This run uses the IHP SG13G2 PDK with a modified .lib file. The gates' delay, capacitance and power values were changed, so the results differ from those of the original IHP SG13G2. The other PDK files (.lef, .gds, wire RC) are unchanged.

File: config.mk
export PLATFORM = ihp-sg13g2
export DESIGN_NAME = nfc_status_responder
export DESIGN_NICKNAME = d
export VERILOG_FILES = /design/src/rtl/nfc_status_responder.sv
export SDC_FILE = /design/constraint.sdc
export NUM_CORES = 1
export LEC_CHECK = 0
export BUFFER_PORTS_ARGS = -buffer_cell sg13g2_buf_2
export CAP_MARGIN = 20
export CORE_MARGIN = 20
export CORE_UTILIZATION = 25
export CTS_BUF_LIST = sg13g2_buf_4
export CTS_CLUSTER_DIAMETER = 40
export CTS_CLUSTER_SIZE = 4
export DETAILED_ROUTE_END_ITERATION = 16
export LIB_FILES = /design/modified/sg13g2_stdcell_typ_1p20V_25C.lib
export PLACE_DENSITY_LB_ADDON = 0.15
export RECOVER_POWER = 50
export REMOVE_ABC_BUFFERS = 1
export SYNTH_ARGS = -nofsm -noshare
export SYNTH_HDL_FRONTEND = slang
export SYNTH_SLANG_ARGS = --single-unit
File: constraint.sdc
create_clock -name iSystemClock -period 2.8 [get_ports iSystemClock]
set_input_delay 0.56 -clock iSystemClock [delete_from_list [all_inputs] [get_ports iSystemClock]]
set_output_delay 0.56 -clock iSystemClock [all_outputs]
set_load 0.1 [all_outputs]
File: src/rtl/nfc_status_responder.sv
// Device-side responder for NAND Read Status (70h) and Read Status Enhanced (78h).
// Oversamples the async-mode bus pins and returns the addressed LUN's live status on each RE# strobe.
module nfc_status_responder #(
   parameter int NumberOfLUNs = 4,
   parameter int LUNShift     = 19
) (
   input  logic                      iSystemClock,
   input  logic                      iReset,
   input  logic                      iCE_n,
   input  logic                      iCLE,
   input  logic                      iALE,
   input  logic                      iWE_n,
   input  logic                      iRE_n,
   input  logic [7:0]                iDQ,
   input  logic [8*NumberOfLUNs-1:0] iLUNStatus,
   output logic [7:0]                oDQ,
   output logic                      oDQOutEnable,
   output logic [2:0]                oSelectedLUN,
   output logic [15:0]               oStatusReadCount
);

   typedef enum logic [1:0] {
      StIdle,
      StAddr,
      StStatus
   } state_t;

   localparam int PinCE  = 12;
   localparam int PinCLE = 11;
   localparam int PinALE = 10;
   localparam int PinWE  = 9;
   localparam int PinRE  = 8;

   localparam logic [12:0] PinsIdle = {1'b1, 1'b0, 1'b0, 1'b1, 1'b1, 8'h00};
   localparam logic [3:0]  NumLUNs  = 4'(NumberOfLUNs);

   logic [12:0] pinsMeta_q, pinsSync_q;
   logic        wePrev_q, rePrev_q;

   logic        ceHigh_q, cmdEvt_q, addrEvt_q, reFallEvt_q, reRiseEvt_q;
   logic [7:0]  evtByte_q;

   state_t      state_q;
   logic [1:0]  addrCount_q;
   logic [15:0] rowLow_q;
   logic [2:0]  servedLUN_q;
   logic        servedValid_q;
   logic [7:0]  dq_q;
   logic        oe_q;
   logic [2:0]  selLUN_q;
   logic [15:0] count_q;

   logic        weRise_d, reFall_d, reRise_d, latchOk_d;
   logic [23:0] rowFull_d;
   logic [2:0]  lunIdx_d;
   logic        lunIdxValid_d;
   logic [7:0]  liveStatus_d;
   logic [15:0] count_d;

   // Two-stage synchronizer plus a previous-value register on the strobes for edge detection.
   always_ff @(posedge iSystemClock or posedge iReset) begin
      if (iReset) begin
         pinsMeta_q <= PinsIdle;
         pinsSync_q <= PinsIdle;
         wePrev_q   <= 1'b1;
         rePrev_q   <= 1'b1;
      end else begin
         pinsMeta_q <= {iCE_n, iCLE, iALE, iWE_n, iRE_n, iDQ};
         pinsSync_q <= pinsMeta_q;
         wePrev_q   <= pinsSync_q[PinWE];
         rePrev_q   <= pinsSync_q[PinRE];
      end
   end

   assign weRise_d  = pinsSync_q[PinWE] & ~wePrev_q;
   assign reFall_d  = ~pinsSync_q[PinRE] & rePrev_q;
   assign reRise_d  = pinsSync_q[PinRE] & ~rePrev_q;
   assign latchOk_d = weRise_d & ~pinsSync_q[PinCE];

   // Detected events are registered together with the DQ byte that was on the bus at the WE# edge.
   always_ff @(posedge iSystemClock or posedge iReset) begin
      if (iReset) begin
         ceHigh_q    <= 1'b1;
         cmdEvt_q    <= 1'b0;
         addrEvt_q   <= 1'b0;
         reFallEvt_q <= 1'b0;
         reRiseEvt_q <= 1'b0;
         evtByte_q   <= 8'h00;
      end else begin
         ceHigh_q    <= pinsSync_q[PinCE];
         cmdEvt_q    <= latchOk_d & pinsSync_q[PinCLE] & ~pinsSync_q[PinALE];
         addrEvt_q   <= latchOk_d & pinsSync_q[PinALE] & ~pinsSync_q[PinCLE];
         reFallEvt_q <= reFall_d;
         reRiseEvt_q <= reRise_d;
         evtByte_q   <= pinsSync_q[7:0];
      end
   end

   assign rowFull_d     = {evtByte_q, rowLow_q};
   assign lunIdx_d      = 3'(rowFull_d >> LUNShift);
   assign lunIdxValid_d = ({1'b0, lunIdx_d} < NumLUNs);
   assign count_d       = (count_q == 16'hFFFF) ? count_q : count_q + 16'd1;

   always_comb begin
      liveStatus_d = 8'h00;
      if (servedValid_q) begin
         for (int k = 0; k < NumberOfLUNs; k++) begin
            if (servedLUN_q == 3'(k)) liveStatus_d = iLUNStatus[8*k +: 8];
         end
      end
   end

   // CE# high outranks everything, and a WE# event outranks a coincident RE# edge.
   always_ff @(posedge iSystemClock or posedge iReset) begin
      if (iReset) begin
         state_q       <= StIdle;
         addrCount_q   <= 2'd0;
         rowLow_q      <= 16'h0000;
         servedLUN_q   <= 3'd0;
         servedValid_q <= 1'b0;
         dq_q          <= 8'h00;
         oe_q          <= 1'b0;
         selLUN_q      <= 3'd0;
         count_q       <= 16'd0;
      end else if (ceHigh_q) begin
         state_q     <= StIdle;
         oe_q        <= 1'b0;
         addrCount_q <= 2'd0;
      end else if (cmdEvt_q) begin
         oe_q        <= 1'b0;
         addrCount_q <= 2'd0;
         if (evtByte_q == 8'h70) begin
            state_q       <= StStatus;
            servedLUN_q   <= selLUN_q;
            servedValid_q <= 1'b1;
         end else if (evtByte_q == 8'h78) begin
            state_q <= StAddr;
         end else begin
            state_q <= StIdle;
         end
      end else if (addrEvt_q && state_q == StAddr) begin
         case (addrCount_q)
            2'd0: begin
               rowLow_q[7:0] <= evtByte_q;
               addrCount_q   <= 2'd1;
            end
            2'd1: begin
               rowLow_q[15:8] <= evtByte_q;
               addrCount_q    <= 2'd2;
            end
            default: begin
               addrCount_q <= 2'd0;
               state_q     <= StStatus;
               servedLUN_q <= lunIdx_d;
               if (lunIdxValid_d) begin
                  selLUN_q      <= lunIdx_d;
                  servedValid_q <= 1'b1;
               end else begin
                  servedValid_q <= 1'b0;
               end
            end
         endcase
      end else if (state_q == StStatus && reFallEvt_q) begin
         dq_q    <= liveStatus_d;
         oe_q    <= 1'b1;
         count_q <= count_d;
      end else if (state_q == StStatus && reRiseEvt_q) begin
         oe_q <= 1'b0;
      end
   end

   assign oDQ              = dq_q;
   assign oDQOutEnable     = oe_q;
   assign oSelectedLUN     = selLUN_q;
   assign oStatusReadCount = count_q;

endmodule

File: ihp-sg13g2_excerpts/config.mk
# From ihp-sg13g2/config.mk (excerpt)
# A value set with ?= is a default, which the design's own settings replace.
export DONT_USE_CELLS += \
sg13g2_lgcp_1 \
sg13g2_sighold \
sg13g2_slgcp_1 \
sg13g2_dfrbp_2
export IO_PLACER_V ?= Metal2
export IO_PLACER_H ?= Metal3
export MIN_ROUTING_LAYER    ?= Metal2
export MAX_ROUTING_LAYER    ?= Metal5
File: ihp-sg13g2_excerpts/tech.lef
# From ihp-sg13g2/lef/sg13g2_tech.lef (excerpt)
LAYER Metal2
  TYPE ROUTING ;
  DIRECTION VERTICAL ;
  PITCH 0.48 ;
  WIDTH 0.20 ;
END Metal2
LAYER Metal3
  TYPE ROUTING ;
  DIRECTION HORIZONTAL ;
  PITCH 0.42 ;
  WIDTH 0.20 ;
END Metal3
LAYER Metal4
  TYPE ROUTING ;
  DIRECTION VERTICAL ;
  PITCH 0.48 ;
  WIDTH 0.20 ;
END Metal4
LAYER Metal5
  TYPE ROUTING ;
  DIRECTION HORIZONTAL ;
  PITCH 0.42 ;
  WIDTH 0.20 ;
END Metal5
# From ihp-sg13g2/lef/sg13g2_stdcell.lef (excerpt)
SITE CoreSite
  CLASS CORE ;
  SIZE 0.48 BY 3.78 ;
END CoreSite
File: ihp-sg13g2_excerpts/setRC.tcl
# From ihp-sg13g2/setRC.tcl (excerpt)
# Resistance in kohm and capacitance in pF, per um of wire. Final timing uses extracted values instead.
set_layer_rc -layer Metal2 -resistance 2.53519E-03 -capacitance 1.69121E-04
set_layer_rc -layer Metal3 -resistance 1.54329E-03 -capacitance 1.82832E-04
set_layer_rc -layer Metal4 -resistance 6.31424E-04 -capacitance 1.66454E-04
set_layer_rc -layer Metal5 -resistance 6.84051E-04 -capacitance 8.57431E-05
set_wire_rc -signal -resistance 2.07259E-03 -capacitance 1.73072E-04
set_wire_rc -clock -resistance 2.48603E-03 -capacitance 1.44812E-04
File: ihp-sg13g2_excerpts/modified/cells.lib
/* modified .lib (not the original values) */
/* Excerpt of the modified library that the flow read. Cells: for some kinds of gate, the type with
   the most instances after synthesis of run 1. It also covers part of the worst setup path after
   layout of run 1. Some of that path's arcs have their delay table, with only the index points near
   the path's slews and loads. Where several tables fit an arc's edges, the slowest sets its delay;
   tables that set no delay on this path are left out. The other tables are samples, cut to their
   first index points. Everything else is left out. */
/* /design/modified/sg13g2_stdcell_typ_1p20V_25C.lib (modified) */
library (sg13g2_stdcell_typ_1p20V_25C) {
  delay_model : table_lookup;
  capacitive_load_unit (1,pf);
  leakage_power_unit : "1pW";
  time_unit : "1ns";
  voltage_unit : "1V";
  nom_voltage : 1.2;
  power_lut_template (POWER_7x7ds1) {
    variable_1 : input_transition_time;
    variable_2 : total_output_net_capacitance;
  }
  lu_table_template (TIMING_DELAY_7x7ds1) {
    variable_1 : input_net_transition;
    variable_2 : total_output_net_capacitance;
  }
  power_lut_template (passive_POWER_7x1ds1) {
    variable_1 : input_transition_time;
  }
  cell (sg13g2_a21oi_1) {
    area : 9.072;
    cell_leakage_power : 50.3699;
    pin (Y) {
      direction : "output";
      function : "!((A1*A2)+B1)";
      max_capacitance : 0.3;
    }
    pin (A1) {
      direction : "input";
      capacitance : 0.0039181;
      rise_capacitance : 0.0038817;
      fall_capacitance : 0.0039545;
    }
    pin (A2) {
      direction : "input";
      capacitance : 0.00396434;
      rise_capacitance : 0.00402457;
      fall_capacitance : 0.00390411;
    }
    pin (B1) {
      direction : "input";
      capacitance : 0.00374178;
      rise_capacitance : 0.00383344;
      fall_capacitance : 0.00365013;
    }
  }
  cell (sg13g2_a22oi_1) {
    area : 10.8486;
    pin (Y) {
      direction : "output";
      function : "!((A1*A2)+(B1*B2))";
      max_capacitance : 0.3;
      timing () {
        related_pin : "A2";
        timing_sense : negative_unate;
        timing_type : combinational;
        when : "(A1 * B1)";
        cell_rise (TIMING_DELAY_7x7ds1) {
          index_1 ("0.174, 0.3294");
          index_2 ("0.001, 0.0234, 0.039");
          values ( \
            "0.131193, 0.302627, 0.410551", \
            "0.161325, 0.362152, 0.47655" \
          );
        }
      }
    }
    pin (A1) {
      direction : "input";
      capacitance : 0.00403469;
      rise_capacitance : 0.00400474;
      fall_capacitance : 0.00406465;
    }
    pin (A2) {
      direction : "input";
      capacitance : 0.0040244;
      rise_capacitance : 0.00409118;
      fall_capacitance : 0.00395763;
    }
    pin (B1) {
      direction : "input";
      capacitance : 0.00394923;
      rise_capacitance : 0.00412757;
      fall_capacitance : 0.00377091;
    }
    pin (B2) {
      direction : "input";
      capacitance : 0.00392001;
      rise_capacitance : 0.00400243;
      fall_capacitance : 0.0038376;
    }
  }
  cell (sg13g2_and2_1) {
    area : 9.072;
    cell_leakage_power : 49.5396;
    pin (X) {
      direction : "output";
      function : "(A*B)";
      max_capacitance : 0.3;
      timing () {
        related_pin : "B";
        timing_sense : positive_unate;
        timing_type : combinational;
        cell_rise (TIMING_DELAY_7x7ds1) {
          index_1 ("0.0186, 0.0966");
          index_2 ("0.001, 0.0234");
          values ( \
            "0.0673212, 0.132722", \
            "0.0966929, 0.162843" \
          );
        }
      }
    }
    pin (A) {
      direction : "input";
      capacitance : 0.00287309;
      rise_capacitance : 0.00287514;
      fall_capacitance : 0.00287104;
    }
    pin (B) {
      direction : "input";
      capacitance : 0.00286582;
      rise_capacitance : 0.00292613;
      fall_capacitance : 0.0028055;
    }
  }
  cell (sg13g2_buf_1) {
    area : 7.2576;
    cell_leakage_power : 44.1268;
    pin (X) {
      direction : "output";
      function : "A";
      max_capacitance : 0.3;
      timing () {
        related_pin : "A";
        timing_sense : positive_unate;
        timing_type : combinational;
        cell_rise (TIMING_DELAY_7x7ds1) {
          index_1 ("0.0186, 0.0966");
          index_2 ("0.001, 0.0234");
          values ( \
            "0.0347906, 0.0807205", \
            "0.058082, 0.10446" \
          );
        }
      }
    }
    pin (A) {
      direction : "input";
      capacitance : 0.00233129;
      rise_capacitance : 0.00236151;
      fall_capacitance : 0.00230107;
    }
  }
  cell (sg13g2_dfrbpq_1) {
    area : 48.9888;
    cell_leakage_power : 265.468;
    pin (Q) {
      direction : "output";
      function : "IQ";
      max_capacitance : 0.3;
      timing () {
        related_pin : "CLK";
        timing_sense : non_unate;
        timing_type : rising_edge;
        cell_rise (TIMING_DELAY_7x7ds1) {
          index_1 ("0.0186, 0.0966");
          index_2 ("0.001, 0.0234");
          values ( \
            "0.126613, 0.17946", \
            "0.157045, 0.210359" \
          );
        }
      }
    }
    pin (CLK) {
      direction : "input";
      capacitance : 0.00387755;
      rise_capacitance : 0.00415709;
      fall_capacitance : 0.00355142;
      internal_power () {
        rise_power (passive_POWER_7x1ds1) {
          index_1 ("0.0186, 0.0966");
          values ( \
            "0.0140294, 0.0135388" \
          );
        }
      }
    }
    pin (D) {
      direction : "input";
      capacitance : 0.00198747;
      rise_capacitance : 0.00197334;
      fall_capacitance : 0.00200161;
    }
    pin (RESET_B) {
      direction : "input";
      capacitance : 0.00712132;
      rise_capacitance : 0.00713523;
      fall_capacitance : 0.00710973;
    }
    ff (IQ,IQN) {
      clear : "RESET_B'";
      clocked_on : "CLK";
      next_state : "D";
    }
  }
  cell (sg13g2_inv_1) {
    area : 5.4432;
    cell_leakage_power : 44.7323;
    pin (Y) {
      direction : "output";
      function : "!(A)";
      max_capacitance : 0.3;
      timing () {
        related_pin : "A";
        timing_sense : negative_unate;
        timing_type : combinational;
        cell_rise (TIMING_DELAY_7x7ds1) {
          index_1 ("0.0186, 0.0966");
          index_2 ("0.001, 0.0234, 0.039");
          values ( \
            "0.0178913, 0.0738603, 0.111479", \
            "0.0346551, 0.11082, 0.149938" \
          );
        }
      }
      internal_power () {
        related_pin : "A";
        rise_power (POWER_7x7ds1) {
          index_1 ("0.0186, 0.0966, 0.174");
          index_2 ("0.001, 0.0234, 0.039");
          values ( \
            "0.00226237, 0.00290927, 0.00290037", \
            "0.0022617, 0.00254917, 0.00266339", \
            "0.00253509, 0.00246617, 0.00253518" \
          );
        }
      }
    }
    pin (A) {
      direction : "input";
      capacitance : 0.00275275;
      rise_capacitance : 0.00280243;
      fall_capacitance : 0.00270308;
    }
  }
  cell (sg13g2_mux4_1) {
    area : 38.1024;
    cell_leakage_power : 176.691;
    pin (X) {
      direction : "output";
      function : "(A0*(!S0*!S1))+(A1*(S0*!S1))+(A2*(!S0*S1))+(A3*(S0*S1))";
      max_capacitance : 0.3;
      timing () {
        related_pin : "A0";
        timing_sense : positive_unate;
        timing_type : combinational;
        cell_rise (TIMING_DELAY_7x7ds1) {
          index_1 ("0.0186, 0.0966");
          index_2 ("0.001, 0.0234");
          values ( \
            "0.142993, 0.225862", \
            "0.177264, 0.260274" \
          );
        }
      }
      internal_power () {
        related_pin : "S1";
        rise_power (POWER_7x7ds1) {
          index_1 ("0.0186, 0.0966, 0.174");
          index_2 ("0.001, 0.0234");
          values ( \
            "0.00840321, 0.00874131", \
            "0.00873475, 0.00914427", \
            "0.00904206, 0.00935179" \
          );
        }
      }
    }
    pin (A0) {
      direction : "input";
      capacitance : 0.0028937;
      rise_capacitance : 0.00293892;
      fall_capacitance : 0.00284848;
    }
    pin (A1) {
      direction : "input";
      capacitance : 0.00287013;
      rise_capacitance : 0.00291257;
      fall_capacitance : 0.0028277;
    }
    pin (A2) {
      direction : "input";
      capacitance : 0.00289229;
      rise_capacitance : 0.00293571;
      fall_capacitance : 0.00284887;
    }
    pin (A3) {
      direction : "input";
      capacitance : 0.00295652;
      rise_capacitance : 0.00299873;
      fall_capacitance : 0.00291431;
    }
    pin (S0) {
      direction : "input";
      capacitance : 0.00857873;
      rise_capacitance : 0.0102239;
      fall_capacitance : 0.00693358;
    }
    pin (S1) {
      direction : "input";
      capacitance : 0.00521877;
      rise_capacitance : 0.00527623;
      fall_capacitance : 0.00516131;
    }
  }
  cell (sg13g2_nand3_1) {
    area : 9.072;
    cell_leakage_power : 50.5672;
    pin (Y) {
      direction : "output";
      function : "!(A*B*C)";
      max_capacitance : 0.3;
    }
    pin (A) {
      direction : "input";
      capacitance : 0.00331174;
      rise_capacitance : 0.0033531;
      fall_capacitance : 0.00327037;
    }
    pin (B) {
      direction : "input";
      capacitance : 0.00346091;
      rise_capacitance : 0.00358215;
      fall_capacitance : 0.00333968;
    }
    pin (C) {
      direction : "input";
      capacitance : 0.00342605;
      rise_capacitance : 0.00356529;
      fall_capacitance : 0.0032868;
    }
  }
  cell (sg13g2_nand4_1) {
    area : 10.8864;
    pin (Y) {
      direction : "output";
      function : "!(A*B*C*D)";
      max_capacitance : 0.3;
      timing () {
        related_pin : "C";
        timing_sense : negative_unate;
        timing_type : combinational;
        cell_fall (TIMING_DELAY_7x7ds1) {
          index_1 ("0.0186, 0.0966");
          index_2 ("0.001, 0.0234, 0.039");
          values ( \
            "0.0514733, 0.167124, 0.246754", \
            "0.068146, 0.186616, 0.266517" \
          );
        }
      }
    }
    pin (A) {
      direction : "input";
      capacitance : 0.00330168;
      rise_capacitance : 0.00333784;
      fall_capacitance : 0.00326552;
    }
    pin (B) {
      direction : "input";
      capacitance : 0.00346189;
      rise_capacitance : 0.00357303;
      fall_capacitance : 0.00335074;
    }
    pin (C) {
      direction : "input";
      capacitance : 0.00348343;
      rise_capacitance : 0.00360918;
      fall_capacitance : 0.00335768;
    }
    pin (D) {
      direction : "input";
      capacitance : 0.00344924;
      rise_capacitance : 0.00358946;
      fall_capacitance : 0.00330903;
    }
  }
  cell (sg13g2_nor2_1) {
    area : 7.2576;
    cell_leakage_power : 51.4126;
    pin (Y) {
      direction : "output";
      function : "!(A+B)";
      max_capacitance : 0.3;
      timing () {
        related_pin : "A";
        timing_sense : negative_unate;
        timing_type : combinational;
        cell_rise (TIMING_DELAY_7x7ds1) {
          index_1 ("0.0186, 0.0966, 0.174");
          index_2 ("0.001, 0.0234, 0.039");
          values ( \
            "0.0281051, 0.115854, 0.176006", \
            "0.0439591, 0.136707, 0.197061", \
            "0.0525736, 0.154901, 0.216025" \
          );
        }
      }
    }
    pin (A) {
      direction : "input";
      capacitance : 0.00346638;
      rise_capacitance : 0.00343389;
      fall_capacitance : 0.00349887;
    }
    pin (B) {
      direction : "input";
      capacitance : 0.00332773;
      rise_capacitance : 0.00341176;
      fall_capacitance : 0.00324369;
    }
  }
  cell (sg13g2_o21ai_1) {
    area : 9.072;
    cell_leakage_power : 67.1192;
    pin (Y) {
      direction : "output";
      function : "!((A1+A2)*B1)";
      max_capacitance : 0.3;
      timing () {
        related_pin : "A2";
        timing_sense : negative_unate;
        timing_type : combinational;
        cell_rise (TIMING_DELAY_7x7ds1) {
          index_1 ("0.0186, 0.0966, 0.174, 0.3294");
          index_2 ("0.001, 0.0234, 0.039");
          values ( \
            "0.0719351, 0.266128, 0.398195", \
            "0.108114, 0.30995, 0.442451", \
            "0.133507, 0.352758, 0.485797", \
            "0.170141, 0.432335, 0.573214" \
          );
        }
      }
      timing () {
        related_pin : "B1";
        timing_sense : negative_unate;
        timing_type : combinational;
        when : "(!A1 * A2)";
        cell_fall (TIMING_DELAY_7x7ds1) {
          index_1 ("0.3294, 0.6408");
          index_2 ("0.001, 0.0234");
          values ( \
            "0.0940686, 0.308368", \
            "0.116472, 0.400704" \
          );
        }
      }
    }
    pin (A1) {
      direction : "input";
      capacitance : 0.00316926;
      rise_capacitance : 0.00325633;
      fall_capacitance : 0.00308218;
    }
    pin (A2) {
      direction : "input";
      capacitance : 0.00314016;
      rise_capacitance : 0.00331589;
      fall_capacitance : 0.00296444;
    }
    pin (B1) {
      direction : "input";
      capacitance : 0.00301705;
      rise_capacitance : 0.00310164;
      fall_capacitance : 0.00293246;
    }
  }
  cell (sg13g2_or3_1) {
    area : 12.7008;
    cell_leakage_power : 92.6615;
    pin (X) {
      direction : "output";
      function : "(A+B+C)";
      max_capacitance : 0.3;
      timing () {
        related_pin : "A";
        timing_sense : positive_unate;
        timing_type : combinational;
        cell_rise (TIMING_DELAY_7x7ds1) {
          index_1 ("0.0186, 0.0966");
          index_2 ("0.001, 0.0234, 0.039");
          values ( \
            "0.0761766, 0.155992, 0.20757", \
            "0.124422, 0.204703, 0.256233" \
          );
        }
      }
    }
    pin (A) {
      direction : "input";
      capacitance : 0.00342438;
      rise_capacitance : 0.00343835;
      fall_capacitance : 0.00341043;
    }
    pin (B) {
      direction : "input";
      capacitance : 0.00333647;
      rise_capacitance : 0.00338498;
      fall_capacitance : 0.00328796;
    }
    pin (C) {
      direction : "input";
      capacitance : 0.00317207;
      rise_capacitance : 0.00329919;
      fall_capacitance : 0.00304495;
    }
  }
  cell (sg13g2_xnor2_1) {
    area : 14.5152;
    cell_leakage_power : 91.5405;
    pin (Y) {
      direction : "output";
      function : "!(A^B)";
      max_capacitance : 0.3;
      timing () {
        related_pin : "A";
        timing_sense : non_unate;
        timing_type : combinational;
        cell_rise (TIMING_DELAY_7x7ds1) {
          index_1 ("0.0186, 0.0966");
          index_2 ("0.001, 0.0234");
          values ( \
            "0.0533082, 0.182687", \
            "0.080299, 0.214211" \
          );
        }
      }
    }
    pin (A) {
      direction : "input";
      capacitance : 0.0062964;
      rise_capacitance : 0.00633358;
      fall_capacitance : 0.00625923;
    }
    pin (B) {
      direction : "input";
      capacitance : 0.00569891;
      rise_capacitance : 0.00572276;
      fall_capacitance : 0.00567505;
    }
  }
}
# results with the modified .lib
# Use of the excerpt's cells after synthesis of run 1

Cells by type:

| library cell     | count | total area (um2) |
|---|---|---|
| dfrbpq_1         | 77    | 3,772.1 |
| inv_1            | 28    | 152.4 |
| a21oi_1          | 14    | 127.0 |
| a22oi_1          | 12    | 130.2 |
| nor2_1           | 12    | 87.1 |
| nand3_1          | 9     | 81.6 |
| mux4_1           | 8     | 304.8 |
| o21ai_1          | 8     | 72.6 |
| and2_1           | 5     | 45.4 |
| nand4_1          | 4     | 43.5 |
| buf_1            | 4     | 29.0 |
| xnor2_1          | 2     | 29.0 |
| or3_1            | 2     | 25.4 |
| other types (12) | 46    | 506.2 |
| total            | 231   | 5,406.5 |

# Cell delays on the worst setup path of the routed design of run 1

Extracted parasitics: loads include the wires, and delays are computed at the effective capacitance, not at the whole load.

Path kind: flip-flop to flip-flop
Clock arrival at the launching flip-flop: 0.1882 ns

Arc by arc:

| library cell | timing arc | edges        | wire delay to the input (ns) | input transition (ns) | load (pF) | cell delay (ns) |
|---|---|---|---|---|---|---|
| dfrbpq_1     | CLK -> Q   | rise -> rise | 0.0000                       | 0.0357                | 0.0122    | 0.1598 |
| and2_1       | B -> X     | rise -> rise | 0.0001                       | 0.0474                | 0.0122    | 0.1108 |
| nand4_1      | C -> Y     | rise -> fall | 0.0001                       | 0.0577                | 0.0134    | 0.1246 |
| o21ai_1      | A2 -> Y    | fall -> rise | 0.0002                       | 0.1153                | 0.0332    | 0.4038 |
| o21ai_1      | B1 -> Y    | rise -> fall | 0.0003                       | 0.4311                | 0.0195    | 0.2967 |
| a22oi_1      | A2 -> Y    | fall -> rise | 0.0002                       | 0.2556                | 0.0030    | 0.1638 |

Data arrival time: 1.4486 ns
Required time: 2.8703 ns
Setup slack: 1.4216 ns

# results with the modified .lib
==> summary.txt, run 1 <==
Global route
  – Tot GR Track Use: 0.0380
  – Vias in the first global route: 2167
  – GRT overflow: 0
  – First-pass GRT wire length: 14.5 mm
  – Pin count of the biggest net entering global routing: 17
  – Initial antenna violation count: 0

Synthesis
  – Area of the mapped netlist: 5410 um^2
  – Syn Area/Cell: 23.4 um^2
  – Library cells used by synthesis: 25
  – Top post-synthesis cells by area: dfrbpq_1 70%, mux4_1 5.6%, inv_1 2.8%
  – Flops & latches, synth: 77
  – Synth warn: 1
  – Synthesized netlist cell count: 231
  – Post-synthesis sequential area ratio: 0.698
  – Area leader, netlist: dfrbpq_1
  – Post-synth top area share: 0.698

Drt
  – First-pass DRT Iterations: 4
  – Avg WL per Cell: 28.4 um
  – Initial detailed-routing violation count: 84
  – Detailed-route via count: 1933
  – Via/cell ratio: 5.75
  – DR DRC count: 0
  – Drt total wl: 9.55 mm
  – Post-route ant nets: 0

Die
  – Io pins: 75
  – N_taps: 0
  – Die height: 187 um
  – Row cnt: 38
  – Initial Util: 0.256
  – DIE WIDTH: 187 um
  – Core area: 21100 um^2
  – Die ar.: 35000 um^2

Place
  – GP Congestion: 0.491
  – Final HPWL DP: 7.45 mm
  – IO buf count: 74

Timing
  – # setup viols final: 0
  – Final min period: 1.38 ns
  – Max-fanout violation count: 1
  – Rel. slew slack: 0.821
  – Least-Margin Pin Slew: 0.448 ns
  – RSZ-0062 raised after global routing: false
  – Clock skew: 0.00692 ns
  – Post-Route Setup TNS: 0 ns
  – Count of final max-slew check failures: 0
  – Final worst path period share: 0.492
  – Final hold viol count: 0
  – Fmax: 0.726 GHz

Finish
  – # nets final: 382
  – Sequential cell area: 3770 um^2
  – Area of the multi-input gates: 1450 um^2
  – Ant. Diodes: 0
  – Filler Cell Count: 1390
  – Share of cells above drive strength 1: 0.268
  – Fin util: 0.305
  – Area grow syn2layout: 19.1%

CTS
  – Root buf cell: buf_4
  – H-tree depth: 4
  – CTS tree: done
  – Skew-Pair Late Insertion Delay: 0.19 ns
  – CTS Sinks: 77
  – CTS max path bufs: 2
  – # Post-CTS Setup Buffers: 0
  – Clock-pin slew on the worst setup and hold paths: 0.04 ns
  – Hold Buf Count CTS: 0
  – Resize count post-CTS: 0
  – Number of buffers created by CTS: 17

Worst setup path
  – Crit start category: flop
  – CP Cell Sequence: and2_1 > nand4_1 > o21ai_1 > o21ai_1 > a22oi_1
  – Critical Path RT: 2.87 ns
  – Slowest-stage cell, CP: o21ai_1
  – Max Fanout on Critical Path: 6
  – CP most frequent cell: o21ai_1
  – CP max stage delay: 0.40 ns
  – Crit end category: flop
  – Critical path arrival: 1.45 ns
  – Critical path class: reg -> reg

Power
  – Static Leak: 0.462 uW
  – Pwr Density: 463 nW/um^2
  – Peak VDD IR: 3.83 mV
  – Pwr Total: 2980 uW

Run status
  – Failing checks: fanout limit
  – Status: finished with violations

Flow run
  – Max-cap violations: 0

Worst hold path
  – Hold Crit Class: reg -> reg
[layout by cell type, fill, tap and decap left out, types with 4 or more instances in the layout]
cell      synthesis  final
a21oi_1          14     14
nor3_1           10     10
nand3_1           9      9
a22oi_1          12     12
buf_1             4     19
buf_2             0     70
and2_1            5      5
o21ai_1           8      8
inv_1            28     28
nor2_1           12     12
nand3b_1          4      4
dfrbpq_1         77     77
mux2_1            7      7
nor2b_1           8      8
nand4_1           4      4
mux4_1            8      8
buf_4             0     20
nand2_1           7      7
[power by group]
group          total [uW]  internal (uW)  switching (uW)
clock network         670            384             286
registers            2020           1990            30.8
logic                 293           98.0             195
total                2980           2470             511
[Yosys cell counts (all sizes together)]
| master | count |
|---|---|
| xnor2 | 2 |
| nor2b | 8 |
| o21ai | 8 |
| and4 | 1 |
| dfrbpq | 77 |
| mux2 | 7 |
| or3 | 2 |
| nand2 | 7 |
| xor2 | 1 |
| a21o | 1 |
| buf | 4 |
| nand2b | 3 |
| nand4 | 4 |
| nor2 | 12 |
| nand3 | 9 |
| nor3 | 10 |
| and2 | 5 |
| a22oi | 12 |
| nor4 | 1 |
| a21oi | 14 |
| mux4 | 8 |
| and3 | 2 |
| nand3b | 4 |
| or2 | 1 |
| inv | 28 |
[sequential cells by signal, summed over array words and instances, names as in the netlist, 2 cells and up]
signal            count
pinsMeta_q           13
state_q               2
addrCount_q           2
oStatusReadCount     16
oSelectedLUN          3
oDQ                   8
evtByte_q             8
servedLUN_q           3
pinsSync_q           13
[final cells by class]
class | instances | area share
inverter | 28 | 0.0237
multi-input combinational | 122 | 0.226
timing repair buffer | 89 | 0.120
clock buffer | 20 | 0.0451
sequential | 77 | 0.586
[path summary, 6_finish.rpt]
check                                        startpoint                              end  slack, ns  cells past startpoint
worst min-delay path            pinsSync_q[6]$_DFF_PP0_           evtByte_q[6]$_DFF_PP0_       0.16                      0
worst max register to register       ceHigh_q$_DFF_PP1_       servedLUN_q[2]$_DFFE_PP0P_       1.42                      5
worst min register to register  pinsSync_q[6]$_DFF_PP0_           evtByte_q[6]$_DFF_PP0_       0.16                      0
min in group asynchronous                        iReset          pinsSync_q[9]$_DFF_PP1_       0.68                      2
max in group asynchronous                        iReset  oStatusReadCount[8]$_DFFE_PP0P_       1.59                      5
worst max-delay path                 ceHigh_q$_DFF_PP1_       servedLUN_q[2]$_DFFE_PP0P_       1.42                      5
[cell families (layout without fill, tap and decap cells)]
kind of cell    Yosys count  in the layout  share of synthesized area
buf+inv                  32            137                     0.0336
simple gates             69             69                      0.117
mux                      15             15                     0.0799
xor+xnor                  3              3                    0.00805
flops                    77             77                      0.698
compound gates           35             35                     0.0633
[per-layer routing]
metal	part of all wire	wire length, um	track usage
Metal5	0	0	0
Metal2	0.55	5280	0.0930
Metal4	0.0030	29	0
Metal3	0.44	4240	0.0623
[per-stage QoR]
step,area [um^2],hold WS (ns),cells,worst slack (ns)
finish,6440,0.156,336,1.42
global route,6440,0.159,336,1.29
CTS,6450,0.157,336,1.42
detailed placement,6160,0.150,316,1.35
global placement,6160,0.150,316,1.39
floorplan,5380,0.149,227,0.510
[critical path, delay by kind of cell (launching register included)]
| family | cells | cell delay (ns) |
|---|---|---|
| compound gates | 3 | 0.86 |
| flops | 1 | 0.16 |
| simple gates | 2 | 0.23 |
Note: power is estimated with default switching activity, not from simulation.
==> run 2: changes to the inputs <==
- ABC_AREA: unset -> 1
- clock period: 2.8 -> 1.3 ns (I/O delays scaled with it)
# results with the modified .lib
==> run 2 against run 1 <==
  * The flow still finishes with violations (fanout limit)
  * Cell area grew 4.0%
  * Routed wire length grew 8.2%
  * First-iteration DRC count decreased by 7.1%
  * Synthesized cell count grew 27%
  * Non-clock buffer count up 11
  * Register-to-register slack worse by 1.3 ns
  * Maximum frequency increased by 19%
  * Global-route usage increased by 0.30 points
  * Setup slack lost 1.3 ns
  * Critical path depth up 6
  * Hold slack worse by 0.021 ns
==> summary.txt, run 2 <==
Run status
  – Status: finished with violations
  – Failing checks: fanout limit

Die
  – Row cnt: 38
  – Io pins: 75
  – Die height: 189 um
  – N_taps: 0
  – Core area: 21400 um^2
  – Initial Util: 0.260
  – DIE WIDTH: 189 um
  – Die ar.: 35900 um^2

Synthesis
  – Syn Area/Cell: 19.0 um^2
  – Synth warn: 1
  – Main flop type after synthesis: dfrbpq_1
  – Area leader, netlist: dfrbpq_1
  – Area of the mapped netlist: 5580 um^2
  – Library cells used by synthesis: 24
  – Top post-synthesis cells by area: dfrbpq_1 68%, nand2_1 8.4%, nand3_1 3.7%
  – Post-synth top cells: 77 x dfrbpq_1, 65 x nand2_1, 35 x inv_1, 23 x nand3_1, 18 x nor2_1
  – Post-synth top area share: 0.676
  – Post-synthesis sequential area ratio: 0.676
  – Synthesized netlist cell count: 294
  – Most frequent cell after synthesis: dfrbpq_1
  – Flops & latches, synth: 77

Power
  – Peak VDD IR: 13.3 mV
  – Flop pwr share: 0.660
  – Pwr Density: 988 nW/um^2
  – Clock power share: 0.220
  – Pwr Total: 6620 uW
  – P_int: 5380 uW
  – Switching Share: 0.188
  – NetSw: 1240 uW
  – Comb power frac: 0.120
  – Static Leak: 0.466 uW

Worst setup path
  – CP most frequent cell: nand4_1
  – Critical Path RT: 1.39 ns
  – CP max stage delay: 0.19 ns
  – Max Fanout on Critical Path: 8
  – Critical path class: reg -> reg
  – Critical path arrival: 1.25 ns
  – Crit start category: flop
  – Slowest-stage cell, CP: dfrbpq_1
  – Buf/Inv on CP: 2
  – CP top delay family: simple AND/OR/NAND/NOR gates
  – CP Cell Sequence: inv_1 > nor3_2 > nand4_1 > nor2b_2 > nand4_1 > nor2b_2 > nand4_1 > nand2_2 > buf_8 > nand2_1 > nand2_1
  – Crit end category: flop

Timing
  – Count of final max-slew check failures: 0
  – Final min period: 1.16 ns
  – RSZ-0062 raised after global routing: false
  – Final hold viol count: 0
  – Max-fanout violation count: 1
  – Clock skew: 0.00303 ns
  – Fmax: 0.865 GHz
  – Post-Route Setup TNS: 0 ns
  – # setup viols final: 0
  – Least-Margin Pin Slew: 0.310 ns
  – Rel. slew slack: 0.876
  – Final worst path period share: 0.889

Place
  – IO buf count: 74
  – GP Congestion: 0.520
  – Final HPWL DP: 7.95 mm

Global route
  – Vias in the first global route: 2540
  – GRT overflow: 0
  – Pin count of the biggest net entering global routing: 17
  – Tot GR Track Use: 0.0410
  – First-pass GRT wire length: 16.5 mm
  – Initial antenna violation count: 0

CTS
  – Number of buffers created by CTS: 17
  – Hold Buf Count CTS: 0
  – H-tree depth: 4
  – Root buf cell: buf_4
  – Skew-Pair Late Insertion Delay: 0.19 ns
  – CTS Sinks: 77
  – Clock-pin slew on the worst setup and hold paths: 0.03 ns
  – CTS tree: done
  – CTS max path bufs: 2

Drt
  – DR DRC count: 0
  – Avg WL per Cell: 25.2 um
  – Initial detailed-routing violation count: 78
  – Detailed-route via count: 2257
  – Post-route ant nets: 0
  – Drt total wl: 10.3 mm
  – First-pass DRT Iterations: 4
  – Via/cell ratio: 5.50

Finish
  – Filler Cell Count: 1429
  – Sequential cell area: 3770 um^2
  – Flip-flop count of the largest register after layout: 16
  – Most common cell after layout, fill and taps aside: dfrbpq_1
  – Area grow syn2layout: 19.9%
  – Area of the multi-input gates: 1570 um^2
  – Ant. Diodes: 0
  – Most frequent cells in the layout: 77 x dfrbpq_1, 74 x buf_2, 65 x nand2_1
  – # nets final: 456
  – Share of cells above drive strength 1: 0.246

Flow run
  – Max-cap violations: 0

Worst hold path
  – Hold Crit Class: in -> reg
[run 2: final cells by class]
cell class                 count  share of cell area
clock buffer                  20              0.0433
multi-input combinational    178               0.234
sequential                    77               0.563
inverter                      35              0.0284
timing repair buffer         100               0.131
[run 2: cell families after synthesis]
| group | after synthesis | share of synthesized area |
|---|---|---|
| AO/OA/AOI/OAI | 34 | 0.0603 |
| XOR/XNOR | 7 | 0.0182 |
| buffers and inverters | 39 | 0.0435 |
| flip-flops | 77 | 0.676 |
| AND/OR/NAND/NOR | 137 | 0.202 |
[run 2: repair_timing]
item / CTS / global route
setup buffers: 0 / 0
setup endpoints to repair: 0 / 2
endpoints found under the hold margin: 0 / 0
gates resized for setup: 0 / 1
[run 2: worst register-to-register path, stage by stage, from the launching register on]
cell and delay [ns]:
dfrbpq_1 0.19, inv_1 0.05, nor3_2 0.11, nand4_1 0.10
nor2b_2 0.09, nand4_1 0.11, nor2b_2 0.09, nand4_1 0.12
nand2_2 0.08, buf_8 0.07, nand2_1 0.03, nand2_1 0.02
[run 2: power by group through the flow]
stage	clock (uW)	sequential, uW	combinational [uW]
6_report	1460	4370	795
5_1_grt	1600	4380	855
4_1_cts	1510	4370	810
3_5_place_dp	0	4400	809
3_3_place_gp	0	4400	811
2_1_floorplan	0	4740	227
[run 2: worst paths after layout]
check	start	endpoint	depth (start not counted)	slack, ns
worst max register to register	oStatusReadCount[2]$_DFFE_PP0P_	oStatusReadCount[0]$_DFFE_PP0P_	11	0.14
min in group asynchronous	iReset	oStatusReadCount[1]$_DFFE_PP0P_	2	0.32
worst min-delay path	iDQ[3]	pinsMeta_q[3]$_DFF_PP0_	1	0.14
max in group asynchronous	iReset	oDQ[2]$_DFFE_PP0P_	4	0.57
worst min register to register	pinsMeta_q[6]$_DFF_PP0_	pinsSync_q[6]$_DFF_PP0_	0	0.15
worst max-delay path	oStatusReadCount[2]$_DFFE_PP0P_	oStatusReadCount[0]$_DFFE_PP0P_	11	0.14
[run 2: stage by stage]
step	instance area [um^2]	util	setup WS, ns	cells	hold slack [ns]
after floorplan	5530	-	-0.690	290	0.149
after global placement	6420	0.299	0.180	390	0.150
after detailed placement	6420	0.299	0.130	390	0.150
after CTS	6710	0.313	0.115	410	0.116
after global routing	6700	0.312	0.00468	410	0.0988
final	6700	0.312	0.144	410	0.136
[run 2: routing by layer]
layer,vias to the layer above,routed length [um],part of all wire,track usage
Metal1,1258,-,-,-
Metal2,993,5500,0.53,0.0984
Metal3,6,4810,0.47,0.0689
Metal4,0,21,0.0020,0
Metal5,-,0,0,0
==> run 3: changes to the inputs <==
- CTS_BUF_LIST: sg13g2_buf_4 -> sg13g2_buf_16
# results with the modified .lib
==> run 3 against run 2 <==
  * Register-to-register slack about the same
  * Count of clock-buffer cells in the layout shrank 3
  * Flip-flop and latch count stayed put
  * Largest power group unchanged
  * Hold slack better by 0.017 ns
  * Critical path depth is 1 lower
  * The flow still finishes with violations (fanout limit)
  * Setup slack got worse by 0.0042 ns
  * Combinational power hardly changed
  * Critical endpoint is now oStatusReadCount[6]$_DFFE_PP0P_
  * Power rose by 34%
==> summary.txt, run 3 (same netlist as run 2, synthesis figures left out) <==
Finish
  – Area grow syn2layout: 28.8%
  – Share of cells above drive strength 1: 0.237
  – Sequential cell area: 3770 um^2
  – # nets final: 456
  – Most frequent cells in the layout: 77 x dfrbpq_1, 73 x buf_2, 65 x nand2_1
  – Flip-flop count of the largest register after layout: 16
  – Ant. Diodes: 0
  – Most common cell after layout, fill and taps aside: dfrbpq_1
  – Area of the multi-input gates: 1570 um^2
  – Filler Cell Count: 1398

Worst setup path
  – Critical path class: reg -> reg
  – Crit start category: flop
  – CP most frequent cell: nand4_1
  – CP Cell Sequence: inv_1 > nor3_2 > nand4_1 > nor2b_2 > nand4_1 > nor2b_2 > nand4_1 > buf_1 > nand3_1 > nand2_1
  – CP max stage delay: 0.19 ns
  – Crit end category: flop
  – Max Fanout on Critical Path: 8
  – Slowest-stage cell, CP: dfrbpq_1
  – Critical path arrival: 1.20 ns
  – Critical Path RT: 1.34 ns

Global route
  – GRT overflow: 0
  – First-pass GRT wire length: 16.7 mm
  – Initial antenna violation count: 0
  – Gr busiest metal: Metal2
  – Pin count of the biggest net entering global routing: 17
  – Global-route track usage on Metal3: 0.0703
  – Metal2 Resource Use GR: 0.0993
  – Tot GR Track Use: 0.0416
  – Vias in the first global route: 2555
  – Metal4 Use GR: 0

Timing
  – Least-Margin Pin Slew: 0.317 ns
  – WHS: 0.153 ns
  – Clock skew: 0.00701 ns
  – Final worst path period share: 0.892
  – Max-fanout violation count: 1
  – Rel. slew slack: 0.873
  – Fmax: 0.862 GHz
  – RSZ-0062 raised after global routing: false
  – Final hold viol count: 0
  – # setup viols final: 0
  – Final min period: 1.16 ns
  – Count of final max-slew check failures: 0

Run status
  – Status: finished with violations
  – Failing checks: fanout limit

Die
  – Io pins: 75
  – Die height: 189 um
  – Initial Util: 0.260
  – DIE WIDTH: 189 um
  – N_taps: 0
  – Row cnt: 38
  – Die ar.: 35900 um^2
  – Core area: 21400 um^2

Drt
  – First-pass DRT Iterations: 4
  – Via/cell ratio: 5.52
  – Avg WL per Cell: 25.4 um
  – Initial detailed-routing violation count: 72
  – Detailed-route via count: 2263
  – DR DRC count: 0
  – Drt total wl: 10.4 mm
  – Post-route ant nets: 0

CTS
  – CTS max path bufs: 2
  – Resize count post-CTS: 0
  – Hold Buf Count CTS: 0
  – H-tree depth: 4
  – Skew-Pair Late Insertion Delay: 0.14 ns
  – # Post-CTS Setup Buffers: 0
  – Number of buffers created by CTS: 17
  – Clock-pin slew on the worst setup and hold paths: 0.02 ns
  – Root buf cell: buf_16
  – CTS Sinks: 77
  – CTS tree: done

Power
  – Pwr Density: 1230 nW/um^2
  – Pwr Total: 8850 uW
  – Static Leak: 0.457 uW
  – Peak VDD IR: 9.71 mV

Worst hold path
  – Hold Crit Class: reg -> reg

Flow run
  – Max-cap violations: 0

Place
  – IO buf count: 74
  – GP Congestion: 0.520
  – Final HPWL DP: 7.95 mm
-- run 3: cell count changes in the layout (fill, tap and decap cells not counted) --
cell	previous run	this run
buf_1	25	26
inv_1	35	38
buf_4	20	0
buf_16	0	17
buf_2	74	73
-- run 3: stage by stage --
step | worst slack (ns) | TNS [ns] | area (um^2) | std cells | utilization
2_1_floorplan | -0.690 | -56.30 | 5530 | 290 | -
3_3_place_gp | 0.180 | 0 | 6420 | 390 | 0.299
3_5_place_dp | 0.130 | 0 | 6420 | 390 | 0.299
4_1_cts | 0.119 | 0 | 7200 | 410 | 0.336
5_1_grt | 0.00289 | 0 | 7190 | 410 | 0.336
6_report | 0.140 | 0 | 7190 | 410 | 0.336
-- run 3: path summary, 6_finish.rpt --
path	cells past startpoint	to	start	slack [ns]
max in group asynchronous	4	oDQ[0]$_DFFE_PP0P_	iReset	0.52
worst min-delay path	0	pinsSync_q[6]$_DFF_PP0_	pinsMeta_q[6]$_DFF_PP0_	0.15
worst min register to register	0	pinsSync_q[6]$_DFF_PP0_	pinsMeta_q[6]$_DFF_PP0_	0.15
min in group asynchronous	2	oStatusReadCount[1]$_DFFE_PP0P_	iReset	0.37
worst max-delay path	10	oStatusReadCount[6]$_DFFE_PP0P_	oStatusReadCount[2]$_DFFE_PP0P_	0.14
worst max register to register	10	oStatusReadCount[6]$_DFFE_PP0P_	oStatusReadCount[2]$_DFFE_PP0P_	0.14
-- run 3: area by class of cell --
type | count | share of cell area
timing repair buffer | 100 | 0.122
inverter | 35 | 0.0265
multi-input combinational | 178 | 0.218
clock inverter | 3 | 0.00227
clock buffer | 17 | 0.107
sequential | 77 | 0.524
-- run 3: report_power, final --
group | internal [uW] | switching (uW)
clock | 2800 | 872
sequential | 4310 | 72.8
combinational | 254 | 542
total | 7360 | 1490
-- run 3: critical path, delay by kind of cell (launching register included) --
kind / cells / cell delay, ns
AND/OR/NAND/NOR: 8 / 0.66
flip-flops: 1 / 0.19
buffers and inverters: 2 / 0.19
-- run 3: per-layer routing --
layer / routed length, um / vias up / part of all wire
Metal2: 5520 / 997 / 0.53
Metal5: 0 / - / 0
Metal4: 16 / 0 / 0.0015
Metal3: 4880 / 8 / 0.47
Metal1: - / 1258 / -
